--- config.mk ---
export PLATFORM = asap7
export DESIGN_NAME = led_bank_scheduler
export DESIGN_NICKNAME = d
export VERILOG_FILES = /design/src/rtl/led_bank_scheduler.sv
export SDC_FILE = /design/constraint.sdc
export NUM_CORES = 1
export LEC_CHECK = 0
export BUFFER_PORTS_ARGS = -buffer_cell BUFx2_ASAP7_75t_R
export CORE_ASPECT_RATIO = 0.9
export CORE_MARGIN = 1.2
export CORE_UTILIZATION = 43
export CORNER = TC
export CTS_CLUSTER_SIZE = 40
export DETAILED_ROUTE_END_ITERATION = 7
export HOLD_SLACK_MARGIN = 6.0
export SYNTH_ARGS = -nofsm -noshare
export SYNTH_HDL_FRONTEND = slang
export SYNTH_SLANG_ARGS = --single-unit
export TNS_END_PERCENT = 20
--- constraint.sdc ---
# times in ps, capacitances in fF
create_clock -name clk -period 680 [get_ports clk]
set_input_delay 170 -clock clk [delete_from_list [all_inputs] [get_ports clk]]
set_output_delay 170 -clock clk [all_outputs]
set_load 1 [all_outputs]
--- src/rtl/led_bank_scheduler.sv ---
`default_nettype none
// ============================================================================
//  Module   : led_bank_scheduler
//  Purpose  : Round-robin arbiter that lends the red (10) or green (8) LED
//             bank to one of four requesters for a number of PWM frames,
//             at steady or breathing brightness, with a blanking gap after.
//  Revision : 1.0  initial release
// ============================================================================
module led_bank_scheduler #(
    parameter int IN_HZ      = 50_000_000,
    parameter int PWM_PERIOD = IN_HZ / 1_000,
    parameter int GAP_CYC    = IN_HZ / 50_000
) (
    input  logic        clk,
    input  logic        rst,
    input  logic [3:0]  req,
    input  logic [3:0]  req_bank,
    input  logic [3:0]  req_breathe,
    input  logic [15:0] req_level,
    input  logic [31:0] req_frames,
    output logic [3:0]  gnt,
    output logic [3:0]  active,
    output logic        done,
    output logic [9:0]  led_red,
    output logic [7:0]  led_green
);

    localparam int c_pwm_w = (PWM_PERIOD > 1) ? $clog2(PWM_PERIOD) : 1;
    localparam int c_thr_w = $clog2(PWM_PERIOD + 1);
    localparam int c_gap_w = (GAP_CYC > 1) ? $clog2(GAP_CYC) : 1;
    localparam int c_step  = PWM_PERIOD / 10;

    localparam logic [c_pwm_w-1:0] c_pwm_last = c_pwm_w'(PWM_PERIOD - 1);
    localparam logic [c_gap_w-1:0] c_gap_last = c_gap_w'(GAP_CYC - 1);
    localparam logic [c_thr_w-1:0] c_thr_full = c_thr_w'(PWM_PERIOD);
    localparam logic [c_thr_w-1:0] c_thr_step = c_thr_w'(c_step);

    typedef enum logic [1:0] {
        S_IDLE = 2'd0,
        S_RUN  = 2'd1,
        S_GAP  = 2'd2
    } state_t;

    state_t r_state;
    state_t w_state_next;

    logic [1:0]         r_rr_ptr;
    logic [1:0]         r_owner;
    logic               r_bank;
    logic               r_breathe;
    logic               r_dir_down;
    logic [3:0]         r_level;
    logic [3:0]         r_eff;
    logic [7:0]         r_frames;
    logic [7:0]         r_frame_cnt;
    logic [c_pwm_w-1:0] r_pwm_cnt;
    logic [c_gap_w-1:0] r_gap_cnt;

    logic               w_found;
    logic               w_grant;
    logic               w_end;
    logic               w_wrap;
    logic [1:0]         w_win;
    logic [1:0]         w_idx;
    logic [3:0]         w_lvl_raw;
    logic [3:0]         w_lvl_clamp;
    logic [3:0]         w_eff_next;
    logic [7:0]         w_frm_raw;
    logic [7:0]         w_frm_fix;
    logic [7:0]         w_frame_next;
    logic               w_dir_next;
    logic               w_bank_next;
    logic               w_led_on;
    logic [c_pwm_w-1:0] w_pwm_next;
    logic [c_thr_w-1:0] w_thr;

    // Round-robin search: first requester at or above rr_ptr, wrapping mod 4
    always_comb begin
        w_found = 1'b0;
        w_win   = r_rr_ptr;
        w_idx   = r_rr_ptr;
        for (int i = 0; i < 4; i++) begin
            w_idx = r_rr_ptr + 2'(i);
            if (!w_found && req[w_idx]) begin
                w_found = 1'b1;
                w_win   = w_idx;
            end
        end
    end

    // Winner's level clamped to 10 and frame count with 0 promoted to 1
    assign w_lvl_raw   = req_level[{w_win, 2'b00} +: 4];
    assign w_lvl_clamp = (w_lvl_raw > 4'd10) ? 4'd10 : w_lvl_raw;
    assign w_frm_raw   = req_frames[{w_win, 3'b000} +: 8];
    assign w_frm_fix   = (w_frm_raw == 8'd0) ? 8'd1 : w_frm_raw;
    assign w_wrap      = (r_pwm_cnt == c_pwm_last);

    // State register
    always_ff @(posedge clk) begin
        if (rst) begin
            r_state <= S_IDLE;
        end else begin
            r_state <= w_state_next;
        end
    end

    // Next-state, counter and brightness sequencing
    always_comb begin
        w_state_next = r_state;
        w_grant      = 1'b0;
        w_end        = 1'b0;
        w_pwm_next   = '0;
        w_frame_next = 8'd0;
        w_eff_next   = r_eff;
        w_dir_next   = r_dir_down;
        w_bank_next  = r_bank;
        case (r_state)
            S_IDLE: begin
                if (w_found) begin
                    w_state_next = S_RUN;
                    w_grant      = 1'b1;
                    w_bank_next  = req_bank[w_win];
                    w_eff_next   = req_breathe[w_win] ? 4'd0 : w_lvl_clamp;
                    w_dir_next   = 1'b0;
                end
            end
            S_RUN: begin
                if (!req[r_owner] || (w_wrap && (r_frame_cnt == r_frames - 8'd1))) begin
                    w_state_next = S_GAP;
                    w_end        = 1'b1;
                end else if (w_wrap) begin
                    w_frame_next = r_frame_cnt + 8'd1;
                    // Triangle ramp: climb to level, then fall back to 0
                    if (r_breathe && (r_level != 4'd0)) begin
                        if (r_dir_down) begin
                            w_eff_next = r_eff - 4'd1;
                            if (r_eff == 4'd1) begin
                                w_dir_next = 1'b0;
                            end
                        end else begin
                            w_eff_next = r_eff + 4'd1;
                            if ((r_eff + 4'd1) == r_level) begin
                                w_dir_next = 1'b1;
                            end
                        end
                    end
                end else begin
                    w_pwm_next   = r_pwm_cnt + 1'b1;
                    w_frame_next = r_frame_cnt;
                end
            end
            S_GAP: begin
                if (r_gap_cnt == c_gap_last) begin
                    w_state_next = S_IDLE;
                end
            end
            default: begin
                w_state_next = S_IDLE;
            end
        endcase
    end

    // Level 10 is full-on regardless of PWM_PERIOD/10 rounding
    assign w_thr    = (w_eff_next >= 4'd10) ? c_thr_full
                                            : (c_thr_w'(w_eff_next) * c_thr_step);
    assign w_led_on = (w_state_next == S_RUN) && (c_thr_w'(w_pwm_next) < w_thr);

    // Session registers, registered outputs and round-robin pointer
    always_ff @(posedge clk) begin
        if (rst) begin
            r_rr_ptr    <= 2'd0;
            r_owner     <= 2'd0;
            r_bank      <= 1'b0;
            r_breathe   <= 1'b0;
            r_dir_down  <= 1'b0;
            r_level     <= 4'd0;
            r_eff       <= 4'd0;
            r_frames    <= 8'd0;
            r_frame_cnt <= 8'd0;
            r_pwm_cnt   <= '0;
            r_gap_cnt   <= '0;
            gnt         <= 4'b0000;
            active      <= 4'b0000;
            done        <= 1'b0;
            led_red     <= 10'd0;
            led_green   <= 8'd0;
        end else begin
            gnt         <= w_grant ? (4'b0001 << w_win) : 4'b0000;
            done        <= w_end;
            led_red     <= {10{w_led_on & w_bank_next}};
            led_green   <= {8{w_led_on & ~w_bank_next}};
            r_pwm_cnt   <= w_pwm_next;
            r_frame_cnt <= w_frame_next;
            r_eff       <= w_eff_next;
            r_dir_down  <= w_dir_next;
            r_bank      <= w_bank_next;
            r_gap_cnt   <= ((r_state == S_GAP) && (w_state_next == S_GAP))
                           ? (r_gap_cnt + 1'b1) : '0;
            if (w_grant) begin
                r_owner   <= w_win;
                r_breathe <= req_breathe[w_win];
                r_level   <= w_lvl_clamp;
                r_frames  <= w_frm_fix;
                active    <= 4'b0001 << w_win;
            end else if (w_end) begin
                active   <= 4'b0000;
                r_rr_ptr <= r_owner + 2'd1;
            end
        end
    end

endmodule
`default_nettype wire

# Word level (Yosys, flattened, before mapping)
# Index checks and enable logic that the tools add are counted.
[word_totals]
latchBits = 0
romBits = 0
elab_cells = 135
register_bits = 70
n_memories = 0
ramBits = 0
[classes]
multipliers = 1
n_mux = 54
bitwise = 6
shifts = 3
add_sub_neg = 10
n_lt_le_gt_ge = 9
n_eq_ne = 13
div = 0
n_reduce_logical = 22
[op_table]
columns = ["cell", "count"]
rows = [
  ["$mux W16", 4],
  ["$mux W4", 9],
  ["$shiftx A32 B6 Y8", 1],
  ["$mux W1", 24],
  ["$lt A2 B3 Y1 const B", 6],
  ["$add A16 B1 Y16 const B", 1],
  ["$eq A16 B16 Y1 const B", 1],
  ["$lt A16 B16 Y1", 1],
  ["$shiftx A16 B5 Y4", 1],
  ["$bmux W1 S2", 7],
  ["$mul A4 B10 Y13 const B", 1],
  ["$mux W2", 6],
  ["$add A10 B1 Y10 const B", 1],
  ["$eq A10 B10 Y1 const B", 1],
  ["$add A8 B1 Y8 const B", 1],
  ["$eq A8 B8 Y1", 1],
  ["$logic_not A8 Y1", 1],
  ["$mux W8", 1],
  ["$ne A2 B2 Y1 const B", 4],
  ["$pmux W4 S2", 1],
  ["$sub A8 B1 Y8 const B", 1],
  ["$logic_and A1 B1 Y1", 7],
  ["$pmux W2 S3", 1],
  ["$reduce_and A5 Y1", 1],
  ["other kinds (22)", 35],
]

# Depth between registers and ports, before layout
# Gate-level depths: netlist (run 1).
[depth]
depth_word = 23
ltp_mapped = 17
mapped_depth_nobuf = 13

# Worst setup path before layout (run 1)
# OpenSTA, ideal clock, no wires.
[synth_timing]
kind = "input-to-reg"
startpoint = "in req[1]"
endpoint = "reg led_green[0] (netlist name)"
cell_stages = 16
setup_ps = 20.5
arrival_time_ps = 629.5
slack_ps = 30.0
path_cell_list = "BUFx3 > OR3x1 > OA211x2 > NOR2x1 > OA21x2 > AO221x1 > NOR2x1 > AO21x1 > BUFx3 > BUFx3 > NOR3x1 > AOI221x1 > XOR2x2 > OA31x2 > AO211x2 > AND4x2"
[synth_between]
elab_chain_len = 23
elab_cells_between_ends = 51
cone_classes = "1 x mul; 3 x order compare; 1 x eq/ne; 1 x shift; 34 x mux; 2 x bitwise; 9 x reduce/logical"
[synth_lines]
columns = ["element", "line", "rtl"]
rows = [
  ["start: declaration", "16", "input logic [3:0] req,"],
  ["$bmux W1 S2", "84", "if (!w_found && req[w_idx]) begin"],
  ["$mux W1 (implied by the code)", "84", ""],
  ["$mux W1", "84", ""],
  ["$logic_not A1 Y1", "84", ""],
  ["$logic_and A1 B1 Y1", "84", ""],
  ["$mux W1", "84", ""],
  ["$logic_not A1 Y1", "84", ""],
  ["$logic_and A1 B1 Y1", "84", ""],
  ["[... 7 more ...]", "-", ""],
  ["$mux W4", "123", "w_eff_next = req_breathe[w_win] ? 4'd0 : w_lvl_clamp;"],
  ["$mux W4", "119", "if (w_found) begin"],
  ["$pmux W4 S2", "117", "case (r_state)"],
  ["$mul A4 B10 Y13 / $ge A4 B4 Y1 (equally long branches)", "165, 164", ""],
  ["$mux W16", "164", "assign w_thr = (w_eff_next >= 4'd10) ? c_thr_full"],
  ["$lt A16 B16 Y1", "166", "assign w_led_on = (w_state_next == S_RUN) && (c_thr_w'(w_pwm_next) < w_thr);"],
  ["$logic_and A1 B1 Y1", "166", ""],
  ["$and A1 B1 Y1 (*)", "191", "led_green <= {8{w_led_on & ~w_bank_next}};"],
]
# Every way passes the cells marked *; elsewhere a longest branch is shown, timed or not. The select of a mux whose other input is x is not followed.
# A chain may end at the register's enable or synchronous reset.

# Worst setup path after layout (run 1)
[layout_timing]
startpoint = "in req[0]"
endpoint = "reg led_red[0] (netlist name)"
[layout_between]
elab_chain_len = 23
elab_cells_between_ends = 50
cone_classes = "1 x mul; 3 x order compare; 1 x eq/ne; 1 x shift; 34 x mux; 1 x bitwise; 9 x reduce/logical"
[layout_lines]
columns = ["element", "line", "rtl"]
rows = [
  ["$bmux W1 S2", "84", ""],
  ["$mux W1 (implied by the code)", "84", ""],
  ["$mux W1", "84", ""],
  ["$logic_not A1 Y1", "84", ""],
  ["$logic_and A1 B1 Y1", "84", ""],
  ["$mux W1", "84", ""],
  ["$logic_not A1 Y1", "84", ""],
  ["$logic_and A1 B1 Y1", "84", ""],
  ["[... 7 more ...]", "-", ""],
  ["$mux W4", "123", ""],
  ["$mux W4", "119", ""],
  ["$pmux W4 S2", "117", ""],
  ["$mul A4 B10 Y13 / $ge A4 B4 Y1 (equally long branches)", "165, 164", ""],
  ["$mux W16", "164", ""],
  ["$lt A16 B16 Y1", "166", ""],
  ["$logic_and A1 B1 Y1", "166", ""],
  ["$and A1 B1 Y1 (*)", "190", "led_red <= {10{w_led_on & w_bank_next}};"],
]
# Marked as above.

==> impl_metrics.toml, run 1 <==
[placement]
hpwlAfterDp_um = 1267
io_buffer_count = 88
gp_congestion = 0.5584
place_ws_ps = 21.53

[timing]
fin_crit_ps = 594.4
period_share_pct = 87.42
rsz0062_at_grt = "false"
slew_headroom_pct = 60.17
drv_slew = 0
clock.fmax_mhz = 1682
finalHoldViolCount = 0
setup_viol = 0
setup_tns_ps = 0
skew_ps = 4.658
worst_pin_slew_ps = 127.5
fin_ws_ps = 85.57

[global_routing]
grt_usage_pct = 7.909
grt_max_degree = 29
grt_overflow = 0
grt_pass1_vias = 5457
grt_pass1_wl_um = 2553

[detailed_routing]
drt-vias-per-instance = 7.330
post_drt_wl_per_cell_um = 2.017
drt_iter0_drc = 156
wl_um = 1581
vias = 5747
first_pass_iters = 4
drt_drc_violations_left = 0
antenna_left = 0

[die]
dieWidth_um = 16.31
die_area_um2 = 243.3
io_pins = 89
std_cell_rows = 45
initial_core_util_pct = 44.57
die_h_um = 14.92
core_area_um2 = 168.0

[clock_tree]
insertion_delay_ps = 66
ctsHoldBuffers = 0
cts.reportedPaths.clkPinSlew_ps = 24
clock_sinks = 70
clockBufferDepth = 2
clock-root-buffer = "BUFx4"
cts_tree = "done"
cts_buffers = 9
ctsHtreeMaxLevel = 3
cts_resized = 0
cts_setup_buffers = 0

[setup_path]
end_kind = "flop"
reg2reg_depth = 14
r2r-end = "led_red[0]$_SDFF_PP0_"
critPathKind = "primary input to flop"
cp-start-kind = "primary input"
critPathArrivalTime_ps = 655
reg2reg_slack_ps = 96
critPathCapture = "led_red[0]$_SDFF_PP0_"
critPathMaxFanout = 9
cp-startpoint = "req[0]"
regToRegStartpoint = "r_frames[0]$_SDFFE_PP0P_"
cp.required_ps = 741

[logic_synthesis]
ys_seq_area_share_pct = 27.26
synthesis.nets = 688
synth_cells = 626
netlist_area_um2 = 74.87
synthDistinctLibCells = 42
syn_area_per_cell_um2 = 0.1196
yosys_warnings = 1
yosys_register_bits = 70

[worst_hold_path]
hp-class = "flop to flop"
holdPathStages = 1

[final_layout]
layout-drive-gt1-share_pct = 40.06
nNetsFinal = 751
n_antenna_cell = 0
final_cell_mix = "BUFx2, DFFHQNx1, AO21x1, NAND2x1, AND2x2"
areaGrowthSynthToFinish_pct = 11.28
final_common_cell = "BUFx2"

[run_status]
status = "complete, no violations"

[power]
ir_drop_v = 0.002245
total_leakage_power_nw = 73.95
p_per_area_mw_per_mm2 = 9457

[flow_run]
maxCapViolCount = 0
## layer usage
| metal | global-route usage, % | part of all wire [%] | wire (um) | up-vias |
|---|---|---|---|---|
| M3 | 14.26 | 45 | 716 | 249 |
| M6 | 0 | 0 | 0 | 0 |
| M1 | - | - | - | 2319 |
| M2 | 18.96 | 43 | 681 | 3106 |
| M7 | 0 | 0 | 0 | - |
| M5 | 3.078 | 4.6 | 73 | 0 |
| M4 | 2.425 | 7.0 | 110 | 73 |
## power breakdown
part	internal (mW)	switching, mW	leakage [nW]	total [mW]
Sequential	0.170	0.0350	15.5	0.205
Combinational	0.245	0.245	56.0	0.491
Clock	0.0440	0.0484	2.45	0.0924
## logic make-up after synthesis
logic type                 Yosys count  share of synthesized area [%]
buffers and inverters               96                          8.023
and+or+nand+nor                    255                          31.53
DFF                                 70                          27.26
adders and majority gates            1                         0.1753
AOI/OAI and AO/OA                  171                          25.94
xor gates and xnor gates            33                          7.069
## flip-flops by register name, summed over array words and instances, names as in the netlist, 2 cells and up
register,flops
r_eff,4
gnt,4
r_rr_ptr,2
r_owner,2
r_gap_cnt,10
r_frames,8
r_level,4
active,4
r_frame_cnt,8
r_pwm_cnt,16
r_state,2
## critical path, stage by stage
cell and delay, ps:
BUFx2 22, OR3x1 33, OA211x2 46, OR2x2 35, AND2x2 28, AO221x1 44
OA33x2 52, AND2x4 30, OA211x2 39, OR4x1 39, OR5x1 47, AO21x1 25
AO211x2 25, AND4x2 17
## cells in the mapped netlist
library cell  count  share of area [%]
DFFHQNx1         70                 27
AO21x1           65                7.6
NAND2x1          51                6.0
AND2x2           48                5.6
AND3x1           46                5.4
BUFx2            44                4.3
INVx1            44                2.6
OR3x1            33                3.9
OA211x2          25                3.9
NOR2x1           20                2.3
OR2x2            19                2.2
OA21x2           18                2.5
XNOR2x2          17                3.6
XOR2x2           16                3.4
OAI21x1          13                2.0
AOI21x1          11                1.7
AND4x1           10                1.4
AO221x1          10                1.9
OR4x1             8                1.1
AOI211x1          6                1.4
NAND3x1           6                1.3
AO32x1            5               0.78
BUFx3             5               0.58
AND5x1            4               0.62
AO22x1            3               0.53
BUFx6f            3               0.58
NOR3x1            3               0.64
OA22x2            3               0.58
OR5x1             3               0.47
AND4x2            2               0.31
AO211x2           2               0.62
AOI221x1          2               0.55
OAI22x1           2               0.39
AND2x4            1               0.19
AO222x2           1               0.23
AO31x2            1               0.31
AOI22x1           1               0.19
MAJx2             1               0.18
NAND2x2           1               0.19
OA222x2           1               0.23
OA31x2            1               0.29
OA33x2            1               0.19
## through the flow
step / total power [mW] / utilization (%) / instance area (um^2) / hold slack (ps) / cells
after global placement: 0.6978 / 48.46 / 81.40 / 65.34 / 768
after global routing: 0.8197 / 49.60 / 83.31 / 67.34 / 784
final: 0.7878 / 49.60 / 83.31 / 64.23 / 784
after CTS: 0.7895 / 49.60 / 83.31 / 64.29 / 784
after floorplan: 0.6499 / - / 74.87 / 61.42 / 626
after detailed placement: 0.6999 / 48.46 / 81.40 / 64.60 / 768
## worst min-delay path by stage
stage / startpoint / endpoint / slack, ps
after global routing: r_level[2]$_SDFFE_PP0P_ / r_level[2]$_SDFFE_PP0P_ / 67
after global placement: active[3]$_SDFFE_PP0P_ / active[3]$_SDFFE_PP0P_ / 65
final: r_level[2]$_SDFFE_PP0P_ / r_level[2]$_SDFFE_PP0P_ / 64
after detailed placement: r_level[2]$_SDFFE_PP0P_ / r_level[2]$_SDFFE_PP0P_ / 65
after CTS: r_level[2]$_SDFFE_PP0P_ / r_level[2]$_SDFFE_PP0P_ / 64
after floorplan: r_level[2]$_SDFFE_PP0P_ / r_level[2]$_SDFFE_PP0P_ / 61
## cell type report
type	instances	area (um^2)
Fill cell	893	84.65
Multi-Input combinational cell	460	48.45
Sequential cell	70	20.41
Timing Repair Buffer	104	7.990
Tap cell	90	2.624
Inverter	44	1.925
Clock buffer	11	1.429
Clock inverter	5	0.4811
(Power assumes the default switching activity.)
==> run 2, diff against run 1 <==
--- a/config.mk
+++ b/config.mk
@@ -6,6 +6,8 @@
 export NUM_CORES = 1
 export LEC_CHECK = 0
 export BUFFER_PORTS_ARGS = -buffer_cell BUFx2_ASAP7_75t_R
+export CELL_PAD_IN_SITES_DETAIL_PLACEMENT = 0
+export CELL_PAD_IN_SITES_GLOBAL_PLACEMENT = 1
 export CORE_ASPECT_RATIO = 0.9
 export CORE_MARGIN = 1.2
 export CORE_UTILIZATION = 43
@@ -13,6 +15,7 @@
 export CTS_CLUSTER_SIZE = 40
 export DETAILED_ROUTE_END_ITERATION = 7
 export HOLD_SLACK_MARGIN = 6.0
+export PLACE_DENSITY_LB_ADDON = 0.1
 export SYNTH_ARGS = -nofsm -noshare
 export SYNTH_HDL_FRONTEND = slang
 export SYNTH_SLANG_ARGS = --single-unit
==> run 2 against run 1 <==
  * Count of clock-buffer cells in the layout increased by 1
  * First-iteration DRC count decreased by 12%
  * Utilization increased by 0.078 points
  * Routed wire length increased by 2.7%
  * Critical path depth unchanged
  * Total power increased by 0.70%
  * Non-clock buffer count decreased by 2
  * Critical path type unchanged
==> impl_metrics.toml, run 2 (synthesis results as in run 1) <==
[placement]
dp.cells = 766
gp_congestion = 0.5595
placed_area_um2 = 81.17
io_buffer_count = 88
hpwlAfterDp_um = 1275

[setup_path]
critPathKind = "primary input to flop"
end_kind = "flop"
critPathSlowestCell = "OA33x2"
path_cells = "BUFx2, OR3x1, OA211x2, OR2x2, AND2x2, AO221x1, OA33x2, NAND2x1, AOI211x1, OR4x1, OR5x1, AO21x1, AO211x2, AND4x2"
reg2reg_slack_ps = 82
cp.required_ps = 739
critPathArrivalTime_ps = 680
cp-startpoint = "req[0]"
critPathMaxFanout = 12
regToRegStartpoint = "r_frames[0]$_SDFFE_PP0P_"
r2r-end = "led_red[0]$_SDFF_PP0_"
reg2reg_depth = 14
worst_path_largest_cell_delay_ps = 52
cp-start-kind = "primary input"

[clock_tree]
insertion_delay_ps = 65
cts_resized = 0
clock-root-buffer = "BUFx4"
clock_sinks = 70
ctsHtreeMaxLevel = 3
cts_setup_buffers = 0
clockBufferDepth = 2
cts_buffers = 9
cts_tree = "done"
ctsHoldBuffers = 0
cts.reportedPaths.clkPinSlew_ps = 25

[detailed_routing]
antenna_left = 0
post_drt_wl_per_cell_um = 2.075
drt_drc_violations_left = 0
wl_um = 1623
drt-vias-per-instance = 7.410
first_pass_iters = 4
vias = 5795
drt_iter0_drc = 137

[final_layout]
regMostFlops = "r_pwm_cnt"
nNetsFinal = 749
areaGrowthSynthToFinish_pct = 11.45
n_antenna_cell = 0
top_regs = "r_pwm_cnt (16), r_gap_cnt (10)"
final_cell_mix = "BUFx2, DFFHQNx1, AO21x1, NAND2x1, AND2x2"
final_area_um2 = 83.44
fin_util_pct = 49.68
largest_register_ffs = 16
final_common_cell = "BUFx2"
layout-drive-gt1-share_pct = 39.88
instances_no_fill = 782

[run_status]
status = "complete, no violations"

[die]
core_area_um2 = 168.0
initial_core_util_pct = 44.57
dieWidth_um = 16.31
io_pins = 89
die_area_um2 = 243.3
std_cell_rows = 45
die_h_um = 14.92

[timing]
whs_ps = 63.49
clock.fmax_mhz = 1609
finalHoldViolCount = 0
skew_ps = 4.687
period_share_pct = 91.40
rsz0062_at_grt = "false"
setup_tns_ps = 0
setup_viol = 0
worst_pin_slew_ps = 120.0
drv_slew = 0
fin_crit_ps = 621.5
slew_headroom_pct = 62.51

[worst_hold_path]
holdPathStages = 1
hold_path_end = "r_level[2]$_SDFFE_PP0P_"
hp-class = "flop to flop"
hold_start = "r_level[2]$_SDFFE_PP0P_"

[global_routing]
grt_overflow = 0
grt_pass1_wl_um = 2555
grt_max_degree = 29
grt_pass1_vias = 5392
grt_usage_pct = 7.978

[power]
ir_drop_v = 0.002313
p_per_area_mw_per_mm2 = 9508
total_leakage_power_nw = 73.72

[flow_run]
maxCapViolCount = 0
## run 2: worst max path at each step
stage / cells past startpoint / slack (ps) / endpoint
2_1_floorplan: 16 / 30 / led_green[0]$_SDFF_PP0_
3_3_place_gp: 14 / 6 / led_green[0]$_SDFF_PP0_
3_5_place_dp: 14 / -0.2 / led_green[0]$_SDFF_PP0_
4_1_cts: 14 / 64 / led_green[0]$_SDFF_PP0_
5_1_grt: 14 / 51 / led_green[0]$_SDFF_PP0_
6_report: 14 / 58 / led_red[0]$_SDFF_PP0_
## run 2: where the power goes
part | internal [mW] | switching [mW]
sequential | 0.170 | 0.0350
clock | 0.0506 | 0.0487
combinational | 0.242 | 0.247
## run 2: through the flow
step / power [mW] / setup WS (ps)
6_report: 0.7934 / 58.47
5_1_grt: 0.8255 / 50.89
4_1_cts: 0.7958 / 63.77
3_5_place_dp: 0.6988 / -0.2018
3_3_place_gp: 0.6968 / 6.016
2_1_floorplan: 0.6499 / 30.00
## run 2: cell type report
class                           instances  area [um^2]
Clock inverter                          4       0.5978
Multi-Input combinational cell        460        48.45
Timing Repair Buffer                  102        7.757
Tap cell                               90        2.624
Sequential cell                        70        20.41
Clock buffer                           12        1.677
Inverter                               44        1.925
Fill cell                             950        84.52
## run 2: worst max-delay path, delay by kind of cell
family / cells / cell delay [ps]
buffers and inverters: 1 / 21
AO/OA/AOI/OAI: 6 / 225
AND/OR/NAND/NOR: 7 / 259
## run 2: metal layers
metal  wire (um)  track usage (%)  share of wire, %
M2           670            18.67                41
M3           771            15.50                48
M4           110            2.182               6.8
M5            72            2.416               4.4
M6             0                0                 0
M7             0                0                 0
